===== src/rtl/seq_divider_16.sv =====
// Multi-cycle unsigned restoring divider producing quotient (LO) and remainder (HI) for DIVU.
// One trial subtraction per cycle; results are registered and held until the next divide completes.
module seq_divider_16 #(
    parameter int WIDTH = 16
) (
    input  logic             clk,
    input  logic             rst_n,
    input  logic             start,
    input  logic [WIDTH-1:0] dividend,
    input  logic [WIDTH-1:0] divisor,
    output logic             busy,
    output logic             done,
    output logic [WIDTH-1:0] quotient,
    output logic [WIDTH-1:0] remainder,
    output logic             div_by_zero
);

    localparam int CNT_W = (WIDTH > 1) ? $clog2(WIDTH) : 1;

    typedef enum logic [1:0] {
        IDLE = 2'd0,
        RUN  = 2'd1,
        ZERO = 2'd2,
        FIN  = 2'd3
    } state_t;

    state_t             state_q, state_d;
    logic [CNT_W-1:0]   count_q, count_d;
    logic [WIDTH-1:0]   divisor_q, divisor_d;
    logic [WIDTH-1:0]   rem_q, rem_d;
    logic [WIDTH-1:0]   quo_q, quo_d;
    logic               zero_q, zero_d;
    logic [WIDTH-1:0]   quotient_q, quotient_d;
    logic [WIDTH-1:0]   remainder_q, remainder_d;
    logic               done_q, done_d;
    logic               dbz_q, dbz_d;

    logic [WIDTH:0]     trial;
    logic [WIDTH:0]     diff;

    assign trial = {rem_q, quo_q[WIDTH-1]};
    assign diff  = trial - {1'b0, divisor_q};

    always_ff @(posedge clk or negedge rst_n) begin
        if (!rst_n) begin
            state_q     <= IDLE;
            count_q     <= '0;
            divisor_q   <= '0;
            rem_q       <= '0;
            quo_q       <= '0;
            zero_q      <= 1'b0;
            quotient_q  <= '0;
            remainder_q <= '0;
            done_q      <= 1'b0;
            dbz_q       <= 1'b0;
        end else begin
            state_q     <= state_d;
            count_q     <= count_d;
            divisor_q   <= divisor_d;
            rem_q       <= rem_d;
            quo_q       <= quo_d;
            zero_q      <= zero_d;
            quotient_q  <= quotient_d;
            remainder_q <= remainder_d;
            done_q      <= done_d;
            dbz_q       <= dbz_d;
        end
    end

    // FIN publishes the working registers and can accept a new divide in the same cycle,
    // so completion of the old result and loading of new operands share one edge.
    always_comb begin
        state_d     = state_q;
        count_d     = count_q;
        divisor_d   = divisor_q;
        rem_d       = rem_q;
        quo_d       = quo_q;
        zero_d      = zero_q;
        quotient_d  = quotient_q;
        remainder_d = remainder_q;
        done_d      = 1'b0;
        dbz_d       = dbz_q;

        case (state_q)
            IDLE, FIN: begin
                if (state_q == FIN) begin
                    quotient_d  = quo_q;
                    remainder_d = rem_q;
                    dbz_d       = zero_q;
                    done_d      = 1'b1;
                    state_d     = IDLE;
                end else if (start) begin
                    dbz_d = 1'b0;
                end

                if (start) begin
                    divisor_d = divisor;
                    if (divisor != '0) begin
                        state_d = RUN;
                        count_d = CNT_W'(WIDTH - 1);
                        rem_d   = '0;
                        quo_d   = dividend;
                        zero_d  = 1'b0;
                    end else begin
                        state_d = ZERO;
                        rem_d   = dividend;
                        quo_d   = '1;
                        zero_d  = 1'b1;
                    end
                end
            end

            RUN: begin
                if (!diff[WIDTH]) begin
                    rem_d = diff[WIDTH-1:0];
                    quo_d = {quo_q[WIDTH-2:0], 1'b1};
                end else begin
                    rem_d = trial[WIDTH-1:0];
                    quo_d = {quo_q[WIDTH-2:0], 1'b0};
                end
                if (count_q == '0) begin
                    state_d = FIN;
                end else begin
                    count_d = count_q - 1'b1;
                end
            end

            ZERO: begin
                state_d = FIN;
            end

            default: begin
                state_d = IDLE;
            end
        endcase
    end

    assign busy        = (state_q == RUN) || (state_q == ZERO);
    assign done        = done_q;
    assign quotient    = quotient_q;
    assign remainder   = remainder_q;
    assign div_by_zero = dbz_q;

endmodule

===== config.mk =====
export PLATFORM = ihp-sg13g2
export DESIGN_NAME = seq_divider_16
export DESIGN_NICKNAME = d
export VERILOG_FILES = /design/src/rtl/seq_divider_16.sv
export SDC_FILE = /design/constraint.sdc
export NUM_CORES = 1
export LEC_CHECK = 0
export BUFFER_PORTS_ARGS = -buffer_cell sg13g2_buf_4
export CAP_MARGIN = 0
export CORE_UTILIZATION = 52
export DETAILED_ROUTE_END_ITERATION = 10
export PLACE_DENSITY = 0.78
export SYNTH_ARGS = -nofsm -noshare
export SYNTH_HDL_FRONTEND = slang
export SYNTH_SLANG_ARGS = --single-unit

===== constraint.sdc =====
create_clock -name clk -period 2.05 [get_ports clk]
set_clock_uncertainty 0.1 [all_clocks]
set_input_delay 0.41 -clock clk [delete_from_list [all_inputs] [get_ports clk]]
set_output_delay 0.41 -clock clk [all_outputs]
set_load 0.02 [all_outputs]

# --- Word-level counts from Yosys, hierarchy flattened ---
# Cells that the tools add are included.
word_totals:
  ff_bits: 89
  in_bits: 35
  out_inout_bits: 35
  wordCells: 55
classes:
  addsub: 2
  eq_ne: 8
  n_mux: 22
  n_reduce_logical: 13
ops:
  columns: ["cell", "count"]
  rows:
  - ["$mux W16", 5]
  - ["$pmux W16 S2", 2]
  - ["$sub A17 B16 Y17", 1]
  - ["$reduce_bool A16 Y1", 1]
  - ["$mux W4", 3]
  - ["$reduce_and A2 Y1", 5]
  - ["$mux W2", 4]
  - ["$ne A2 B2 Y1 const B", 4]
  - ["$pmux W4 S2", 1]
  - ["$mux W1", 6]
  - ["$pmux W2 S3", 1]
  - ["$eq A2 B2 Y1 const B", 2]
  - ["$logic_not A4 Y1", 1]
  - ["$reduce_and A4 Y1", 1]
  - ["$reduce_bool A2 Y1", 2]
  - ["$sub A4 B1 Y4 const B", 1]
  - ["$ne A3 B3 Y1 const B", 1]
  - ["$eq A2 B1 Y1 const B", 1]
  - ["$logic_not A2 Y1", 1]
  - ["$reduce_or A2 Y1", 1]
  - ["$logic_or A1 B1 Y1", 1]

# --- Longest topological paths before layout ---
# Gate-level depths: netlist of the first run.
logic_depth:
  depth_word: 4
  ltp_mapped: 12
  mapped_depth_nobuf: 10

# --- Worst setup path before layout of the first run ---
# OpenSTA, ideal clock, no wires.
synth_path:
  path_kind: "reg-to-reg"
  startpoint: "register rem_q[11]"
  endpoint: "register rem_q[5]"
  setup_time_ns: 0.138
  arrival_ns: 1.655
  required_time_ns: 1.812
  setup_slack_ns: 0.157
  stages_incl_launch_ff: 12
  n_path_buf: 1
  period_less_slack_ns: 1.893
  cell_sequence: "dfrbpq_1 buf_8 xor2_1 nor4_2 nand3_1 nor4_2 nor4_1 nor4_2 xor2_1 and3_1 xnor2_1 a221oi_1"
synth_via:
  elab_chain_len: 3
synth_rtl:
  columns: ["element", "line", "text"]
  rows:
  - ["from (decl)", "30", "logic [WIDTH-1:0] rem_q, rem_d;"]
  - ["from (signal assigned)", "60", "rem_q <= rem_d;"]
  - ["$sub A17 B16 Y17", "42", "assign diff = trial - {1'b0, divisor_q};"]
  - ["$mux W16", "114", "if (!diff[WIDTH]) begin"]
  - ["$pmux W16 S2", "84", "case (state_q)"]
# Every way passes these cells.
# A chain may end at the register's enable or synchronous reset.

# --- Worst setup path after layout of the first run ---
layout_path:
  startpoint: "register divisor_q[0]"
  endpoint: "register rem_q[10]"
layout_via:
  elab_chain_len: 3
layout_rtl:
  columns: ["element", "line", "text"]
  rows:
  - ["from (decl)", "29", "logic [WIDTH-1:0] divisor_q, divisor_d;"]
  - ["from (signal assigned)", "59", "divisor_q <= divisor_d;"]
  - ["$sub A17 B16 Y17", "42", null]
  - ["$mux W16", "114", null]
  - ["$pmux W16 S2", "84", null]
# Every way passes these cells.

==> impl_results.md, run 1 <==
* Outcome: finished with violations
* Vias in the first global route at 4193
* Post-synthesis register bit count at between 80 and 90
* Initial Util at 0.530
* DRC at 0
* GRT Overall Usage at 0.0912
* Share of layout cells above drive strength 1 at 0.194
* CTS tree: built
* Mapped Area at 8860 sq um
* Yosys warnings at 1
* Final hold violation count at 0
* Routed WL per cell at roughly 28 um
* Diodes inserted at 0
* Post-synthesis compound-gate area fraction at 0.124
* Die Footprint at around 27000 sq um
* Largest net degree at the start of global routing at 17
* Placed instance area at 10000 sq um
* CP endpoint kind: flop
* Most used DFF post-synth: dfrbpq_1
* Mux cell area share after synthesis at 0.0903
* Tap Count at 0
* Drt total wl at 18.1 mm
* Syn Area/Cell at between 15 and 20 sq um
* Uppermost layer routed: Metal4
* Worst-Margin Slew at approximately 390 ps
* Clock Tree Root: buf_4
* Synthesized netlist cell count at ~510
* Clock tree buffer depth at 2
* Final ANT Viol Nets at 0
* RSZ-0062 raised after global routing: true
* Die Wd at between 150 and 200 um
* Core Area at between 15000 and 20000 sq um
* Max Cap Viol at 0
* Non-Filler Instances at 640
* Synth top area cells: dfrbpq_1, mux2_1, nor3_1
* Worst path cell trace: nor2b_2, o21ai_1, a221oi_1, nor4_2, nor4_2, nor4_2, xnor2_1, buf_2, nor2_1, xnor2_1, a221oi_1
* Tot Pwr at 9.15 mW
* Worst setup SP type: flop
* Initial antenna violation count at 0
* Placed Cells at ~600
* Input/output buffers at 69
* Fin Setup TNS at -0.636 ps
* Pwr dens at between 800 and 900 nW/um^2
* Share of the synthesized area in the top cell type at 0.492
* Commonest cells after routing, fill and taps aside: dfrbpq_1, buf_1, buf_4
* Total leakage power at about 460 nW
* First-pass GRT wire length at 28.0 mm
* Slowest CP cell: nor4_2
* Post-route clock period utilization at 1.00
* Slew HR at 0.846
* Max stage delay on crit path at ~250 ps
* Metal2 Wirelength at between 9 and 10 mm
* Worst Path Buf+Inv at 1
* Max Transition Viols Final at 0
* GRT overflow at 0
* Clock sinks at slightly below 90
* Crit Path Category: flop to flop
* Worst Hold Slack at 152 ps
* DP Worst Slack at -2.74 ps
* I/O pins at 70
* Die height at roughly 170 um
* Setup WS post-layout at -0.636 ps
* Min Tclk post-route at just over 2000 ps
* Finished Cell Area at roughly 11000 sq um
* Total number of vias at ~4300
* Finished Core Util at 0.633
* Top Family by Delay on Critical Path: simple AND/OR/NAND/NOR gates
* Worst-skew pair later-pin latency at 340 ps
* Most used cell, CP: nor4_2
* Mapped Nets at around 540
* DR WL Metal3 at 7.44 mm
* Arrival @ worst endpoint at 2130 ps
* Xor and xnor area share after synthesis at 0.0524
* Failing checks: max-fanout violations, negative setup slack
* Sequential share of the synthesized area at 0.492
* CP max FO at 6
* Hold Path Class: primary input to flop
* Max-fanout violation count at 1
* Post-CTS Hold Buffers at 0
* Drt first pass iters at 4
* Main combinational cell family by area after synthesis: simple AND/OR/NAND/NOR gates
* Finish-stage setup viols at 1
* Yosys cell types at 34
* Simple-gate area share of the yosys netlist at 0.181
* Vias/cell at around 6.7
* Fmax at 0.488 GHz
* H-tree depth at 4
* Worst EP required at ~2100 ps
* P&R area growth vs syn at 19.5%
* DPL Wire Length at around 14 mm
* NumNets Final at 670
* Rows at 34
* Routed wl Metal4 at slightly below 1 mm
* Cts bufs inserted at 17
* Worst-path clk slew at roughly 40 ps
* Gp weighted congestion at ~0.49
* Yosys top cell by area: dfrbpq_1
* DR iter-0 viols at approximately 280
* Worst vdd ir at between 7000 and 8000 uV
* Commonest non-fill, non-tap cell in the layout: dfrbpq_1
worst min-delay path, cell delays in order:
cell and delay [ps]:
buf_4 60, nand2b_1 40, nand2b_1 50
synth_stat cells (all sizes together), types with 3 or more instances:
cell type	instances
nand2b	13
nand3	7
xor2	8
o21ai	30
a21oi	32
nand2	30
a221oi	19
xnor2	24
buf	41
mux2	44
and2	3
dfrbpq	89
a21o	18
or3	4
nor2	43
nor4	15
nor2b	12
a22oi	3
inv	22
nor3	41
routing by layer:
metal / GRT usage / vias to the layer above
Metal3: 0.133 / 170
Metal5: 0 / -
Metal1: - / 2105
Metal2: 0.240 / 1994
Metal4: 0.00337 / 0
worst paths after layout:
path                         startpoint       endpoint  slack [ps]  cells after the start
max                        divisor_q[0]      rem_q[10]        -0.6                     11
min                               start     state_q[0]         150                      3
max reg2reg                divisor_q[0]      rem_q[10]        -0.6                     11
min reg2reg                remainder[1]   remainder[1]         190                      2
max in group asynchronous         rst_n  divisor_q[10]        1100                      3
min in group asynchronous         rst_n      quo_q[12]         180                      1
registers in the layout, summed over array words and instances (netlist names):
name / flops
remainder: 16
quo_q: 16
rem_q: 16
count_q: 4
done: 1
zero_q: 1
divisor_q: 16
quotient: 16
state_q: 2
div_by_zero: 1
area by class of cell:
type	instances	area [sq um]
fillers	814	6130
clock inverters	7	38.1
flip-flops and latches	89	4370
multi-input cells	354	4040
clock buffers	17	392
repair buffers	151	1610
inverters	22	127
what timing repair did:
action	CTS	global route
endpoints found under the setup margin	1	15
pin swaps	1	19
gates resized for setup	0	23
setup buffers	1	5
report_power, final:
part | switching (mW) | total, mW | internal (mW)
registers | 0.416 | 3.98 | 3.56
clock network | 0.450 | 1.05 | 0.599
logic | 2.13 | 4.12 | 1.99
total | 3.00 | 9.15 | 6.15
cells by family after synthesis:
logic type / count (synthesis)
AOI/OAI and AO/OA: 102
xor gates and xnor gates: 32
buffers and inverters: 63
DFF: 89
muxes: 44
and+or+nand+nor: 176
No activity file was read; power rests on OpenSTA's default activity.
==> run 2: changes to the inputs <==
--- a/config.mk
+++ b/config.mk
@@ -9,6 +9,7 @@
 export CAP_MARGIN = 0
 export CORE_UTILIZATION = 52
 export DETAILED_ROUTE_END_ITERATION = 10
+export GPL_TIMING_DRIVEN = 0
 export PLACE_DENSITY = 0.78
 export SYNTH_ARGS = -nofsm -noshare
 export SYNTH_HDL_FRONTEND = slang
==> run 2 against run 1 <==
  * The flow still finishes with violations (max-fanout violations, negative setup slack)
  * Register-to-register slack worse by 120 ps
  * Sequential power about the same
  * Cell count up 2.3%
  * Combinational power up 7.5%
  * Maximum frequency down 5.5%
  * Worst setup slack worse by 120 ps
  * Wire length up 6.4%
  * Critical path depth up 2
  * Sequential cell count unchanged
  * Via count up 4.1%
  * Critical path type unchanged
  * Largest cell class unchanged
  * Highest routed layer is now Metal5
==> impl_results.md, run 2 (synthesis results as in run 1) <==
* Top Family by Delay on Critical Path: simple AND/OR/NAND/NOR gates
* Finish-stage setup viols at 15
* CP max FO at 4
* Tap Count at 0
* Crit Path Category: flop to flop
* Cts bufs inserted at 17
* RSZ-0062 raised after global routing: true
* # fillers at roughly 830
* Max Transition Viols Final at 0
* Worst Hold Slack at between 150 and 200 ps
* Rows at 34
* Capture point of the critical path: rem_q[5]
* Slew HR at 0.852
* Worst setup SP type: flop
* Worst vdd ir at 12100 uV
* Drt total wl at a little under 20 mm
* Setup WS post-layout at -120 ps
* Initial antenna violation count at 0
* Post-route clock period utilization at 1.06
* RR Endpoint: rem_q[5]
* Die Wd at between 150 and 200 um
* Most used cell, CP: nor4_2
* Slowest CP cell: nor4_2
* Non-Filler Instances at between 600 and 700
* Post-CTS Hold Buffers at 0
* DP Worst Slack at -396 ps
* Hold path depth at 2
* DRC at 0
* Hold Path Class: primary input to flop
* CP endpoint kind: flop
* Diodes inserted at 0
* Worst-Margin Slew at 370 ps
* H-tree depth at 4
* Pwr dens at a little under 900 nW/um^2
* Drt first pass iters at 4
* Commonest cells after routing, fill and taps aside: buf_1, dfrbpq_1, buf_4
* Reg2reg path depth at 13
* Arrival @ worst endpoint at 2270 ps
* Final hold violation count at 0
* GRT Overall Usage at 0.0993
* Vias in the first global route at 4373
* Placed Cells at a little over 600
* Outcome: finished with violations
* Routed WL per cell at around 30 um
* NumNets Final at between 600 and 700
* Fmax at between 0.4 and 0.5 GHz
* Worst Path Buf+Inv at 3
* Max stage delay on crit path at approximately 290 ps
* Placed instance area at slightly above 10000 sq um
* Total number of vias at 4443
* Tot Pwr at approximately 9.5 mW
* Clock Tree Root: buf_4
* Clock tree buffer depth at 2
* Stages on worst setup path at 13
* First-pass GRT wire length at between 30 and 40 mm
* Clock sinks at 89
* Finished Cell Area at about 11000 sq um
* Worst path cell trace: buf_8, nor2b_2, o21ai_1, buf_2, a221oi_1, nor4_2, nor4_2, nor4_2, xor2_1, buf_1, and3_1, xnor2_1, a221oi_1
* Final ANT Viol Nets at 0
* Failing checks: max-fanout violations, negative setup slack
* Min Tclk post-route at 2170 ps
* Critical Path Source: quo_q[15]
* Max Cap Viol at 0
* CTS tree: built
* Die Footprint at about 27000 sq um
* Multi-input logic area at ~4100 sq um
* Total leakage power at roughly 440 nW
* Largest net degree at the start of global routing at 17
* I/O pins at 70
* Worst-skew pair later-pin latency at about 340 ps
* Die height at 166 um
* Reg-to-Reg Start: quo_q[15]
* Worst-path clk slew at 30 ps
* DR iter-0 viols at between 400 and 500
* Core Area at approximately 17000 sq um
* Share of layout cells above drive strength 1 at 0.206
* Storage element area at around 4400 sq um
* Vias/cell at between 6 and 7
* R2R setup slack at -120 ps
* Gp weighted congestion at roughly 0.47
* Commonest non-fill, non-tap cell in the layout: buf_1
* Max-fanout violation count at 1
* Input/output buffers at 69
* Worst EP required at 2150 ps
* P&R area growth vs syn at 21.9%
* Initial Util at 0.530
* DPL Wire Length at between 10 and 15 mm
* GRT overflow at 0
run 2: cell types whose count changed in the layout (fill, tap and decap cells not counted), sizes merged:
cell	before	now
buf	168	183
run 2: layout make-up:
cell class              instances  share of cell area
clock buffers                  17              0.0363
plain buffers                  37              0.0319
inverters                      22              0.0118
flip-flops and latches         89               0.405
clock inverters                 7             0.00353
repair buffers                129               0.137
multi-input cells             354               0.375
run 2: timing repair:
action / in CTS / in global routing
pin swaps: 27 / 22
endpoints found under the setup margin: 16 / 17
setup buffers: 19 / 7
resized for setup: 24 / 10
run 2: power by group:
group / switching [mW] / internal, mW
Clock: 0.458 / 0.599
Combinational: 2.26 / 2.18
Sequential: 0.415 / 3.56
Total: 3.13 / 6.34
run 2: worst min-delay path by stage:
stage | from | to
2_1_floorplan | count_q[2] | count_q[2]
3_3_place_gp | remainder[1] | remainder[1]
3_5_place_dp | remainder[6] | remainder[6]
4_1_cts | divisor[5] | divisor_q[5]
5_1_grt | divisor[0] | divisor_q[0]
6_report | divisor[5] | divisor_q[5]
run 2: metal layers:
layer   track usage  wire length, um
Metal4      0.00556             1180
Metal2        0.263            10200
Metal5            0               18
Metal3        0.143             7900
run 2: through the flow:
| step | TNS, ps | util |
|---|---|---|
| after floorplan | 0 | - |
| after global placement | -1070 | 0.590 |
| after detailed placement | -4010 | 0.607 |
| after CTS | -262 | 0.642 |
| after global routing | -3820 | 0.646 |
| final | -995 | 0.646 |
run 2: worst reg2reg max path, stage by stage (launching register included):
cell,delay (ps)
dfrbpq_1,190
buf_8,80
nor2b_2,40
o21ai_1,120
buf_2,110
a221oi_1,120
nor4_2,300
nor4_2,90
nor4_2,200
xor2_1,230
buf_1,130
and3_1,130
xnor2_1,80
a221oi_1,120
==> run 3: changes to the inputs <==
--- a/config.mk
+++ b/config.mk
@@ -11,6 +11,8 @@
 export DETAILED_ROUTE_END_ITERATION = 10
 export GPL_TIMING_DRIVEN = 0
 export PLACE_DENSITY = 0.78
+export RECOVER_POWER = 50
+export SLEW_MARGIN = 5
 export SYNTH_ARGS = -nofsm -noshare
 export SYNTH_HDL_FRONTEND = slang
 export SYNTH_SLANG_ARGS = --single-unit
==> run 3 against run 2 <==
  * The run still ends with max-fanout violations, negative setup slack unresolved
  * Critical path type unchanged
  * Register-to-register slack barely moved
  * Via count did not move
  * Global-route usage unchanged
  * Maximum frequency is 0.62% lower
  * Largest cell class unchanged
  * Worst hold slack about the same
  * Power decreased by 1.1%
  * Cell count did not move
==> impl_results.md, run 3 (synthesis results as in run 1) <==
* Outcome: finished with violations
* Failing checks: max-fanout violations, negative setup slack
* Setup WS post-layout at -133 ps
* Worst Path Buf+Inv at 3
* Worst-skew pair later-pin latency at 340 ps
* P&R area growth vs syn at 20.4%
* Input/output buffers at 69
* Fin Setup TNS at -1060 ps
* GRT overflow at 0
* Worst setup SP type: flop
* CTS tree: built
* CP endpoint kind: flop
* Worst path cell trace: buf_8, nor2b_2, o21ai_1, buf_2, a221oi_1, nor4_2, nor4_2, nor4_2, xor2_1, buf_1, and3_1, xnor2_1, a221oi_1
* Drt first pass iters at 4
* Total leakage power at 448 nW
* Commonest non-fill, non-tap cell in the layout: buf_1
* Top Family by Delay on Critical Path: simple AND/OR/NAND/NOR gates
* Crit Path Category: flop to flop
* Final hold violation count at 0
* Fmax at about 0.46 GHz
* Tot Pwr at 9.37 mW
* Slew HR at 0.852
* H-tree depth at 4
* Capture point of the critical path: rem_q[5]
* Max Cap Viol at 0
* Worst-path clk slew at around 30 ps
* Gp weighted congestion at 0.471
* Worst Hold Slack at between 150 and 200 ps
* Die Footprint at between 20000 and 30000 sq um
* NumNets Final at just under 700
* Total number of vias at 4443
* Die height at 166 um
* Hold Path Class: primary input to flop
* Final ANT Viol Nets at 0
* Drt total wl at 19.3 mm
* RSZ-0062 raised after global routing: true
* Diodes inserted at 0
* Internal at ~6.2 mW
* Commonest cells after routing, fill and taps aside: buf_1, dfrbpq_1, buf_4
* Critical Path Source: quo_q[15]
* Worst-Margin Slew at approximately 370 ps
* CP max FO at 4
* Initial Util at 0.530
* Post-CTS Hold Buffers at 0
* R2R setup slack at -130 ps
* Post-route clock period utilization at 1.06
* Max Transition Viols Final at 0
* Max-fanout violation count at 1
* Worst EP required at 2160 ps
* Core Area at about 17000 sq um
* Cts bufs inserted at 17
* Hold path depth at 2
* Sequential share of power at 0.424
* Non-Filler Instances at about 660
* Tap Count at 0
* Clock sinks at between 80 and 90
* Most used cell, CP: nor4_2
* Switch share at 0.333
* Clock tree buffer depth at 2
* Clock Tree Root: buf_4
* RR Endpoint: rem_q[5]
* DRC at 0
* GRT Overall Usage at 0.0993
* Vias/cell at 6.78
* Max stage delay on crit path at ~300 ps
* Die Wd at between 150 and 200 um
* Pwr dens at about 880 nW/um^2
* Stages on worst setup path at 13
* Worst vdd ir at 12100 uV
* Finish-stage setup viols at 15
* Reg-to-Reg Start: quo_q[15]
* Min Tclk post-route at ~2200 ps
* DPL Wire Length at around 15 mm
* Reg2reg path depth at 13
* Combinational share of power at 0.463
* Placed Cells at slightly above 600
* Rows at 34
* Clock share of power at 0.113
* Finished Core Util at 0.638
* Slowest CP cell: nor4_2
* Initial antenna violation count at 0
* Arrival @ worst endpoint at around 2300 ps
* DR iter-0 viols at 389
* First-pass GRT wire length at just over 30 mm
* Routed WL per cell at ~29 um
* I/O pins at 70
* Switch Pwr at approximately 3.1 mW
* Share of layout cells above drive strength 1 at 0.177
* Vias in the first global route at approximately 4400
* Largest net degree at the start of global routing at 17
run 3: cell types whose count changed in the layout (fill, tap and decap cells not counted):
cell,previous run,this run
buf_4,71,52
buf_1,84,102
dlygate4sd2_1,0,1
run 3: repair_timing:
item / 4_1_cts / 5_1_grt
setup buffers: 19 / 7
setup endpoints to repair: 16 / 17
pin swaps: 27 / 22
resized for setup: 24 / 10
run 3: through the flow:
stage	setup WS (ps)	cell area [sq um]
after CTS	-62.7	10700
after global placement	-141	9860
after floorplan	157	8860
final	-133	10700
after detailed placement	-396	10200
after global routing	-293	10700
run 3: worst min-delay path by stage:
stage                 start           end  slack (ps)
6_report         divisor[5]  divisor_q[5]         160
5_1_grt          divisor[0]  divisor_q[0]         110
4_1_cts          divisor[5]  divisor_q[5]         150
3_5_place_dp   remainder[6]  remainder[6]         180
3_3_place_gp   remainder[1]  remainder[1]         180
2_1_floorplan    count_q[2]    count_q[2]         170
run 3: layer usage:
layer	vias to the layer above	wire length, um	global-route usage
Metal5	-	6	0
Metal4	4	1160	0.00556
Metal3	217	7960	0.143
Metal2	2087	10200	0.263
Metal1	2135	-	-
run 3: layout make-up:
| cell class | count | area [sq um] |
|---|---|---|
| clock inverters | 7 | 38.1 |
| plain buffers | 37 | 345 |
| inverters | 22 | 127 |
| multi-input cells | 354 | 4050 |
| repair buffers | 129 | 1350 |
| flip-flops and latches | 89 | 4370 |
| clock buffers | 17 | 392 |
| fillers | 843 | 6050 |
run 3: power groups by stage:
stage | logic (mW) | clock network, mW | registers [mW]
2_1_floorplan | 2.76 | 0 | 4.02
3_3_place_gp | 3.87 | 0 | 3.95
3_5_place_dp | 4.10 | 0 | 3.98
4_1_cts | 4.31 | 1.07 | 3.98
5_1_grt | 4.72 | 1.13 | 4.05
6_report | 4.34 | 1.06 | 3.97
